--- config.mk ---
export PLATFORM = asap7
export DESIGN_NAME = pipeline_hazard_ctrl
export DESIGN_NICKNAME = d
export VERILOG_FILES = /design/src/rtl/pipeline_hazard_ctrl.sv
export SDC_FILE = /design/constraint.sdc
export NUM_CORES = 1
export LEC_CHECK = 0
export BUFFER_PORTS_ARGS = -buffer_cell BUFx2_ASAP7_75t_R
export CAP_MARGIN = 20
export CORE_UTILIZATION = 54
export CORNER = WC
export DETAILED_ROUTE_END_ITERATION = 16
export HOLD_SLACK_MARGIN = 8.0
export PLACE_DENSITY = 0.82
export SLEW_MARGIN = 20
export SYNTH_ARGS = -nofsm -noshare
export SYNTH_HDL_FRONTEND = slang
export SYNTH_SLANG_ARGS = --single-unit
export TNS_END_PERCENT = 30
--- constraint.sdc ---
# times in ps, capacitances in fF
create_clock -name clk -period 530 [get_ports clk]
set_clock_uncertainty 15 [all_clocks]
set_input_delay 26.5 -clock clk [delete_from_list [all_inputs] [get_ports clk]]
set_output_delay 26.5 -clock clk [all_outputs]
set_load 1 [all_outputs]
--- src/rtl/pipeline_hazard_ctrl.sv ---
// Hazard and stall control for a five-stage pipeline: operand forwarding, RAW stall
// detection, branch flush, memory-wait freeze with timeout, and a stall-cycle counter.
module pipeline_hazard_ctrl #(
  parameter int unsigned WAIT_LIMIT = 255
) (
  input  logic        clk,
  input  logic        rst,
  input  logic        fwd_en,
  input  logic [3:0]  id_src1,
  input  logic [3:0]  id_src2,
  input  logic        id_two_src,
  input  logic [3:0]  exe_src1,
  input  logic [3:0]  exe_src2,
  input  logic [3:0]  exe_dest,
  input  logic        exe_wb_en,
  input  logic        exe_mem_r_en,
  input  logic [3:0]  mem_dest,
  input  logic        mem_wb_en,
  input  logic [3:0]  wb_dest,
  input  logic        wb_wb_en,
  input  logic        branch_taken,
  input  logic        mem_req,
  input  logic        mem_ready,
  input  logic        clr_stats,
  output logic [1:0]  sel_src1,
  output logic [1:0]  sel_src2,
  output logic        hazard_stall,
  output logic        flush,
  output logic        freeze,
  output logic        wait_state,
  output logic        timeout,
  output logic [15:0] stall_cycles
);

  typedef enum logic {S_RUN, S_WAIT} state_t;

  localparam logic [1:0] SEL_RF  = 2'b00;
  localparam logic [1:0] SEL_MEM = 2'b01;
  localparam logic [1:0] SEL_WB  = 2'b10;
  localparam logic [7:0] LIMIT   = 8'(WAIT_LIMIT);

  state_t     state, state_nxt;
  logic [7:0] wait_cnt;
  logic       raw_hazard;
  logic       id_hit_exe, id_hit_mem;

  function automatic logic [1:0] fwd_sel(input logic [3:0] src, input logic en,
                                         input logic m_en, input logic [3:0] m_dest,
                                         input logic w_en, input logic [3:0] w_dest);
    if (!en)                         return SEL_RF;
    else if (m_en && m_dest == src)  return SEL_MEM;
    else if (w_en && w_dest == src)  return SEL_WB;
    else                             return SEL_RF;
  endfunction

  function automatic logic id_match(input logic [3:0] d, input logic en);
    return en && ((d == id_src1) || (id_two_src && d == id_src2));
  endfunction

  assign sel_src1 = fwd_sel(exe_src1, fwd_en, mem_wb_en, mem_dest, wb_wb_en, wb_dest);
  assign sel_src2 = fwd_sel(exe_src2, fwd_en, mem_wb_en, mem_dest, wb_wb_en, wb_dest);

  assign id_hit_exe = id_match(exe_dest, exe_wb_en);
  assign id_hit_mem = id_match(mem_dest, mem_wb_en);

  // With forwarding only a load result is too late; without it any in-flight writer stalls.
  assign raw_hazard = fwd_en ? (id_hit_exe && exe_mem_r_en) : (id_hit_exe || id_hit_mem);

  assign freeze       = mem_req && !mem_ready;
  assign flush        = branch_taken && !freeze;
  assign hazard_stall = raw_hazard && !freeze && !branch_taken;

  // NOTE: sequential state uses non-blocking assignments so every register samples pre-edge values.
  always_ff @(posedge clk) begin
    if (rst) state <= S_RUN;
    else     state <= state_nxt;
  end

  // NOTE: default assignment first so no path leaves state_nxt unassigned (no latch).
  always_comb begin
    state_nxt = state;
    case (state)
      S_RUN:   if (freeze)                 state_nxt = S_WAIT;
      S_WAIT:  if (mem_ready || !mem_req)  state_nxt = S_RUN;
      default:                             state_nxt = S_RUN;
    endcase
  end

  always_comb begin
    wait_state = (state == S_WAIT);
  end

  always_ff @(posedge clk) begin
    if (rst || state == S_RUN)          wait_cnt <= '0;
    else if (freeze && wait_cnt != '1)  wait_cnt <= wait_cnt + 8'd1;
  end

  always_ff @(posedge clk) begin
    if (rst || clr_stats)        timeout <= 1'b0;
    else if (wait_cnt >= LIMIT)  timeout <= 1'b1;
  end

  // Clear wins over a same-cycle increment.
  always_ff @(posedge clk) begin
    if (rst || clr_stats)
      stall_cycles <= '0;
    else if ((hazard_stall || freeze) && stall_cycles != 16'hFFFF)
      stall_cycles <= stall_cycles + 16'd1;
  end

endmodule
# After elaboration in Yosys (flattened, before gate mapping)
# Cells that the tools add are included.
classes:
  n_reduce_logical: 26
  eq_ne: 10
  magnitude_cmp: 1
  mul: 0
  n_bitwise: 1
  div_mod_pow: 0
  n_shift: 0
  n_addsub: 2
  n_mux: 10
ops:
  columns: ["op", "n"]
  rows:
  - ["$eq A4 B4 Y1", 8]
  - ["$add A16 B1 Y16 const B", 1]
  - ["$ne A16 B16 Y1 const B", 1]
  - ["$logic_and A1 B1 Y1", 15]
  - ["$mux W2", 6]
  - ["$add A8 B1 Y8 const B", 1]
  - ["$ge A8 B8 Y1 const B", 1]
  - ["$ne A8 B8 Y1 const B", 1]
  - ["$logic_or A1 B1 Y1", 7]
  - ["$logic_not A1 Y1", 4]
  - ["$mux W1", 3]
  - ["$pmux W1 S2", 1]
  - ["$not A1 Y1", 1]
totals:
  latchBits: 0
  n_memories: 0
  in_bits: 40
  word_cells: 54
  out_inout_bits: 25
  ramBits: 0
  romBits: 0
  ff_bits: 26

# Logic depth before layout (Yosys ltp)
# Gate-level depths: netlist of run 1.
depth:
  depth_word: 10
  ltp_mapped: 9
  depth_no_buf: 7

# Worst setup path before layout of run 1
# OpenSTA, ideal clock, no wires.
synth_path:
  path_kind: "register -> register"
  startpoint: "register stall_cycles[10]"
  endpoint: "register stall_cycles[5]"
  path_slack_ps: 58.7
  arrival_time_ps: 448.3
  synth_period_minus_slack_ps: 471.3
  path_buffers: 2
  setup_ps: 7.9
  required_time_ps: 507.1
  stages_incl_launch_ff: 9
  cell_sequence: "DFFHQNx1 > OR5x1 > NOR3x2 > NAND2x2 > BUFx6f > AND4x1 > OR3x1 > OA211x2 > BUFx6f"
synth_via:
  elab_chain_len: 2
synth_lines:
  columns: ["element", "line", "source"]
  rows:
  - ["from (decl)", "32", "output logic [15:0] stall_cycles"]
  - ["from (signal assigned)", "108", "stall_cycles <= stall_cycles + 16'd1;"]
  - ["$ne A16 B16 Y1", "107", "else if ((hazard_stall || freeze) && stall_cycles != 16'hFFFF)"]
  - ["$logic_and A1 B1 Y1", "107", null]
# Every way passes these cells.
# A chain may end at the register's enable or synchronous reset.

# Worst setup path in the final report of run 1
layout_path:
  startpoint: "register stall_cycles[1]"
  endpoint: "register stall_cycles[14]"
layout_via:
  elab_chain_len: 2
  word_cells_on_any_way: 3
  classes_between: "add/sub (1); eq/ne (1); reduce/logical (1)"
layout_lines:
  columns: ["element"]
  rows:
  - ["branches (longest 2 deep; another with $add A16 B1 Y16)"]
# Several ways; the timed one is not identified.

==> results of run 1 <==
[power by group through the flow]
stage | logic, mW | registers [mW] | clock network [mW]
final | 0.0227 | 0.0459 | 0.0197
after global routing | 0.0237 | 0.0459 | 0.0209
after CTS | 0.0228 | 0.0459 | 0.0198
after detailed placement | 0.0223 | 0.0478 | 0
after global placement | 0.0222 | 0.0478 | 0
after floorplan | 0.0147 | 0.0478 | 0
[state kept, by name (all words and copies together) (netlist names)]
signal        count
stall_cycles     16
timeout           1
wait_state        1
wait_cnt          8
[Yosys cell counts, types with 4 or more instances]
| library cell | n |
|---|---|
| OR3x1 | 15 |
| AND2x2 | 9 |
| OR4x1 | 6 |
| INVx1 | 27 |
| NAND2x1 | 14 |
| XNOR2x2 | 24 |
| AND5x1 | 4 |
| OR2x2 | 9 |
| AND4x1 | 9 |
| NOR2x1 | 12 |
| AO21x1 | 15 |
| BUFx6f | 5 |
| BUFx2 | 8 |
| DFFHQNx1 | 26 |
| OA21x2 | 4 |
| OA211x2 | 14 |
| XOR2x2 | 9 |
| AND3x1 | 15 |
| OAI21x1 | 4 |
| OR5x1 | 5 |
| AOI21x1 | 4 |
[cell type report]
type                    instances  area [um^2]  share of cell area (%)
clock buffers                   3       0.2187                  0.5924
repair buffers                 72        5.249                   14.22
flip-flops and latches         26        7.582                   20.54
clock inverters                 1      0.07290                  0.1975
well taps                      54        1.575                   4.265
inverters                      28        1.283                   3.476
multi-input cells             188        20.94                   56.71
[worst min path at each step]
stage                     startpoint  slack [ps]              end
final                      clr_stats          12  stall_cycles[8]
after global routing       clr_stats          12  stall_cycles[9]
after CTS                  clr_stats          13  stall_cycles[8]
after detailed placement         rst          53       wait_state
after global placement           rst          52       wait_state
after floorplan                  rst           7       wait_state
[layer usage]
layer / vias up / share of wire [%] / GRT usage [%]
M7: - / 0 / 0
M2: 1249 / 35 / 16.50
M5: 0 / 3.8 / 2.573
M1: 1015 / - / -
M4: 25 / 13 / 4.516
M6: 0 / 0 / 0
M3: 138 / 48 / 17.06
[metrics by stage]
stage          cells  cell area (um^2)  worst slack (ps)  hold WS, ps
2_1_floorplan    256             31.20             58.73        6.847
3_3_place_gp     363             36.26             48.98        52.49
3_5_place_dp     363             36.26             44.75        52.79
4_1_cts          372             36.92             35.05        12.82
5_1_grt          372             36.92             21.61        12.12
6_report         372             36.92             33.66        12.23
[worst max-delay path, stage by stage (launching register included)]
cell and delay [ps]:
DFFHQNx1 111, OR5x1 108, OR4x1 75, NOR2x1 27, AND5x1 70, AND4x1 48
AO21x2 26
[cell families after synthesis]
logic type | after synthesis | share of synthesized area [%]
AO/OA/AOI/OAI | 48 | 16.78
XOR/XNOR | 33 | 16.96
buffers and inverters | 42 | 8.598
flip-flops | 26 | 24.30
AND/OR/NAND/NOR | 107 | 33.36
[timing repair]
| item | 4_1_cts | 5_1_grt |
|---|---|---|
| resized for setup | 0 | 0 |
| hold endpoints to repair | 15 | 0 |
| hold buffers | 5 | 0 |
==> impl_metrics.json, run 1 <==
{
  "wl_per_cell_um": 1.616,
  "reg2reg_from": "stall_cycles[1]",
  "gp_routability_congestion": 0.5623,
  "power.switching_mw": 0.02386,
  "post-route-util_pct": 66.98,
  "clk_pin_slew_worst_paths_ps": 74,
  "cts_max_level": 1,
  "yosys.area.top_type": "DFFHQNx1",
  "r2r_slack_ps": 34,
  "pin_count": 65,
  "relSlewSlack_pct": 67.67,
  "netlist_area_um2": 31.20,
  "layout.cells.most_common_list": "BUFx2 (75), INVx1 (27), DFFHQNx1 (26), XNOR2x2 (24)",
  "worst_pin_slew_ps": 103.5,
  "hp-class": "in2reg",
  "drv_slew": 0,
  "ys_seq_elements": 26,
  "p_per_area_mw_per_mm2": 2390,
  "ys_types": 33,
  "wl_m3_um": 286,
  "grt_pass1_vias": 2410,
  "tns_ps": 0,
  "ir_drop_uv": 723.6,
  "m2Wirelength_um": 213,
  "arrival_ps": 541,
  "finalHoldViolCount": 0,
  "cap_violations": 0,
  "antenna_cells": 0,
  "synth_flop_cell": "DFFHQNx1",
  "cts_sinks": 26,
  "power.total_mw": 0.08824,
  "p_sw_share_pct": 27.04,
  "hpwl_um": 505.2,
  "clkPwrFrac_pct": 22.3,
  "ys_seq_area_share_pct": 24.30,
  "intPower_mw": 0.06391,
  "cp-end-kind": "register",
  "drtIter0Drc": 18,
  "ff2ff_path_depth": 6,
  "syn_area_per_cell_um2": 0.1219,
  "critPathLaunchType": "register",
  "synthArstFlopShare_pct": 0,
  "m4_length_um": 77,
  "die_y_um": 9.601,
  "fmax_mhz": 2015,
  "yosysWarnings": 1,
  "critPathRequiredTime_ps": 575,
  "p_seq_share_pct": 52.0,
  "port-buffer-count": 64,
  "final_nets": 359,
  "num_rows": 27,
  "min_period_over_period_pct": 93.65,
  "cts_tree": "done",
  "die_width_um": 9.601,
  "floorplan.initialDensity_pct": 56.61,
  "synthTopCellsByArea": "DFFHQNx1 (24%), XNOR2x2 (12%), OA211x2 (5.2%)",
  "grt_max_degree": 18,
  "post-cts-setup-buffers": 0,
  "critical_path.max_fanout": 6,
  "crit_end": "stall_cycles[14]",
  "comb_power_share_pct": 25.7,
  "r2r_end": "stall_cycles[14]",
  "drc_errors": 0,
  "crit_type": "reg2reg",
  "coreArea_um2": 55.11,
  "min_period_ps": 496.3,
  "drive_gt1_share_pct": 48.74,
  "clock_latency_ps": 78,
  "dr.pass1.iters": 3,
  "synth_top_cell_area_share_pct": 24.30,
  "setup_viol": 0,
  "fill_cells": 324,
  "cts_made_buffers": 3,
  "ant_nets": 0,
  "syn2layout_area_growth_pct": 18.32,
  "grt_first_pass_wirelength_um": 1003,
  "globalRouteOverflowTotal": 0,
  "root_buffer": "BUFx2",
  "clock_path_buffers": 2,
  "vias_per_cell": 6.524,
  "die_area_um2": 92.18,
  "syn_inst": 256,
  "grt_use_total_pct": 8.353,
  "p_leak_nw": 470.4,
  "rsz0062_at_grt": "no",
  "final_common_cell": "BUFx2",
  "routed_wl_um": 601,
  "crit_start": "stall_cycles[1]",
  "outcome": "completed",
  "vias": 2427,
  "hold_depth": 4,
  "syn_nets": 296
}
(Power assumes the default switching activity.)
==> run 2: changes to the inputs <==
Clock period 530 ps to 560 ps, I/O delays scaled along.
==> run 2 against run 1 <==
  * Die area stayed put
  * Hold slack better by 2.8 ps
  * Sequential share of layout area stayed put
  * Clock power is 6% lower
  * Register-to-register slack better by 27 ps
  * Total power is 5.2% lower
  * Largest cell class unchanged
  * Cell count stayed put
  * Combinational power is 5% lower
  * Global-route usage hardly changed
  * Via count is 0.37% higher
==> impl_metrics.json, run 2 (synthesis results as in run 1) <==
{
  "num_rows": 27,
  "ant_nets": 0,
  "min_period_over_period_pct": 89.16,
  "syn2layout_area_growth_pct": 18.32,
  "grt_first_pass_wirelength_um": 1007,
  "cp-end-kind": "register",
  "worst_pin_slew_ps": 102.3,
  "drv_slew": 0,
  "setup_viol": 0,
  "critPathRequiredTime_ps": 604,
  "cts_sinks": 26,
  "vias": 2436,
  "crit_path_top_delay_cell": "DFFHQNx1",
  "wl_per_cell_um": 1.651,
  "hold_depth": 4,
  "critPathLaunchType": "register",
  "cts_max_level": 1,
  "largestRegisters": "stall_cycles: 16 flops, wait_cnt: 8 flops",
  "cts_made_buffers": 3,
  "routed_wl_um": 614,
  "antenna_cells": 0,
  "post-place-ws_ps": 73.98,
  "clock_path_buffers": 2,
  "globalRouteOverflowTotal": 0,
  "gp_routability_congestion": 0.5624,
  "die_y_um": 9.601,
  "fmax_mhz": 2003,
  "critical_path.max_fanout": 6,
  "vias_per_cell": 6.548,
  "min_period_ps": 499.3,
  "tns_ps": 0,
  "dp_cells": 363,
  "fill_cells": 306,
  "cp_top_family": "simple AND/OR/NAND/NOR gates",
  "ir_drop_uv": 829.9,
  "fin_area_um2": 36.92,
  "clock_latency_ps": 78,
  "p_per_area_mw_per_mm2": 2266,
  "grt_use_total_pct": 8.385,
  "post-cts-setup-buffers": 0,
  "cap_violations": 0,
  "drc_errors": 0,
  "die_width_um": 9.601,
  "worstHoldStart": "clr_stats",
  "fin_ws_ps": 60.70,
  "drtIter0Drc": 39,
  "outcome": "completed",
  "hpwl_um": 509.2,
  "postCtsHoldBufs": 5,
  "cp.depth": 6,
  "relSlewSlack_pct": 68.04,
  "largest_register_ffs": 16,
  "hp-class": "in2reg",
  "p_leak_nw": 470.4,
  "final_nets": 359,
  "reg2reg_from": "stall_cycles[1]",
  "arrival_ps": 543,
  "drive_gt1_share_pct": 48.74,
  "rsz0062_at_grt": "no",
  "cts_tree": "done",
  "final_common_cell": "BUFx2",
  "grt_max_degree": 18,
  "floorplan.initialDensity_pct": 56.61,
  "pin_count": 65,
  "crit_start": "stall_cycles[1]",
  "root_buffer": "BUFx2",
  "die_area_um2": 92.18,
  "coreArea_um2": 55.11,
  "crit_chain": "OR5x1 -> OR4x1 -> NOR2x1 -> AND5x1 -> AND4x1 -> AO21x2",
  "ff2ff_path_depth": 6,
  "clk_pin_slew_worst_paths_ps": 74,
  "ctsResizeCount": 0,
  "finalHoldViolCount": 0,
  "crit_buf_inv": 0,
  "grt_pass1_vias": 2412,
  "fin_cells": 372,
  "crit_type": "reg2reg",
  "dr.pass1.iters": 2,
  "max_stage_delay_ps": 111,
  "post_dp_cell_area_um2": 36.26,
  "largest_register": "stall_cycles",
  "port-buffer-count": 64,
  "layout.cells.most_common_list": "BUFx2 (75), INVx1 (27), DFFHQNx1 (26), XNOR2x2 (24)"
}
-- run 2: cell counts in the layout (fill, tap and decap cells not counted) --
Identical to the previous run, type by type.
-- run 2: final timing paths --
path / endpoint / slack [ps]
worst min register to register: timeout / 62
worst max register to register: stall_cycles[14] / 61
worst min-delay path: stall_cycles[8] / 15
worst max-delay path: stall_cycles[14] / 61
-- run 2: worst min-delay path: stages --
cell and delay, ps:
BUFx2 19, BUFx2 27, NOR2x2 33, AND4x1 34
-- run 2: power breakdown --
| part | internal, mW | leakage [nW] | switching, mW |
|---|---|---|---|
| clock network | 0.00503 | 3.89 | 0.0136 |
| registers | 0.0432 | 65.4 | 0.000164 |
| logic | 0.0123 | 401 | 0.00894 |
| total | 0.0605 | 470 | 0.0227 |
-- run 2: area by class of cell --
type | instances | area (um^2) | share of cell area [%]
sequential | 26 | 7.582 | 20.54
multi-input combinational | 188 | 20.94 | 56.71
tap | 54 | 1.575 | 4.265
timing repair buffer | 72 | 5.249 | 14.22
clock inverter | 1 | 0.07290 | 0.1975
clock buffer | 3 | 0.2187 | 0.5924
inverter | 28 | 1.283 | 3.476
-- run 2: per-layer routing --
layer | share of wire, % | routed length, um | vias up | GRT usage, %
M7 | 0 | 0 | - | 0
M6 | 0 | 0 | 0 | 0
M5 | 2.8 | 17 | 0 | 1.953
M4 | 11 | 69 | 22 | 4.197
M3 | 50 | 305 | 126 | 17.66
M2 | 36 | 221 | 1272 | 16.79
M1 | - | - | 1016 | -
-- run 2: metrics by stage --
step / total power, mW / hold WS (ps) / utilization (%)
floorplan: 0.05920 / 8.347 / -
global placement: 0.06623 / 53.99 / 65.79
detailed placement: 0.06645 / 53.92 / 65.79
CTS: 0.08373 / 14.95 / 66.98
global route: 0.08580 / 12.02 / 66.98
finish: 0.08364 / 15.00 / 66.98
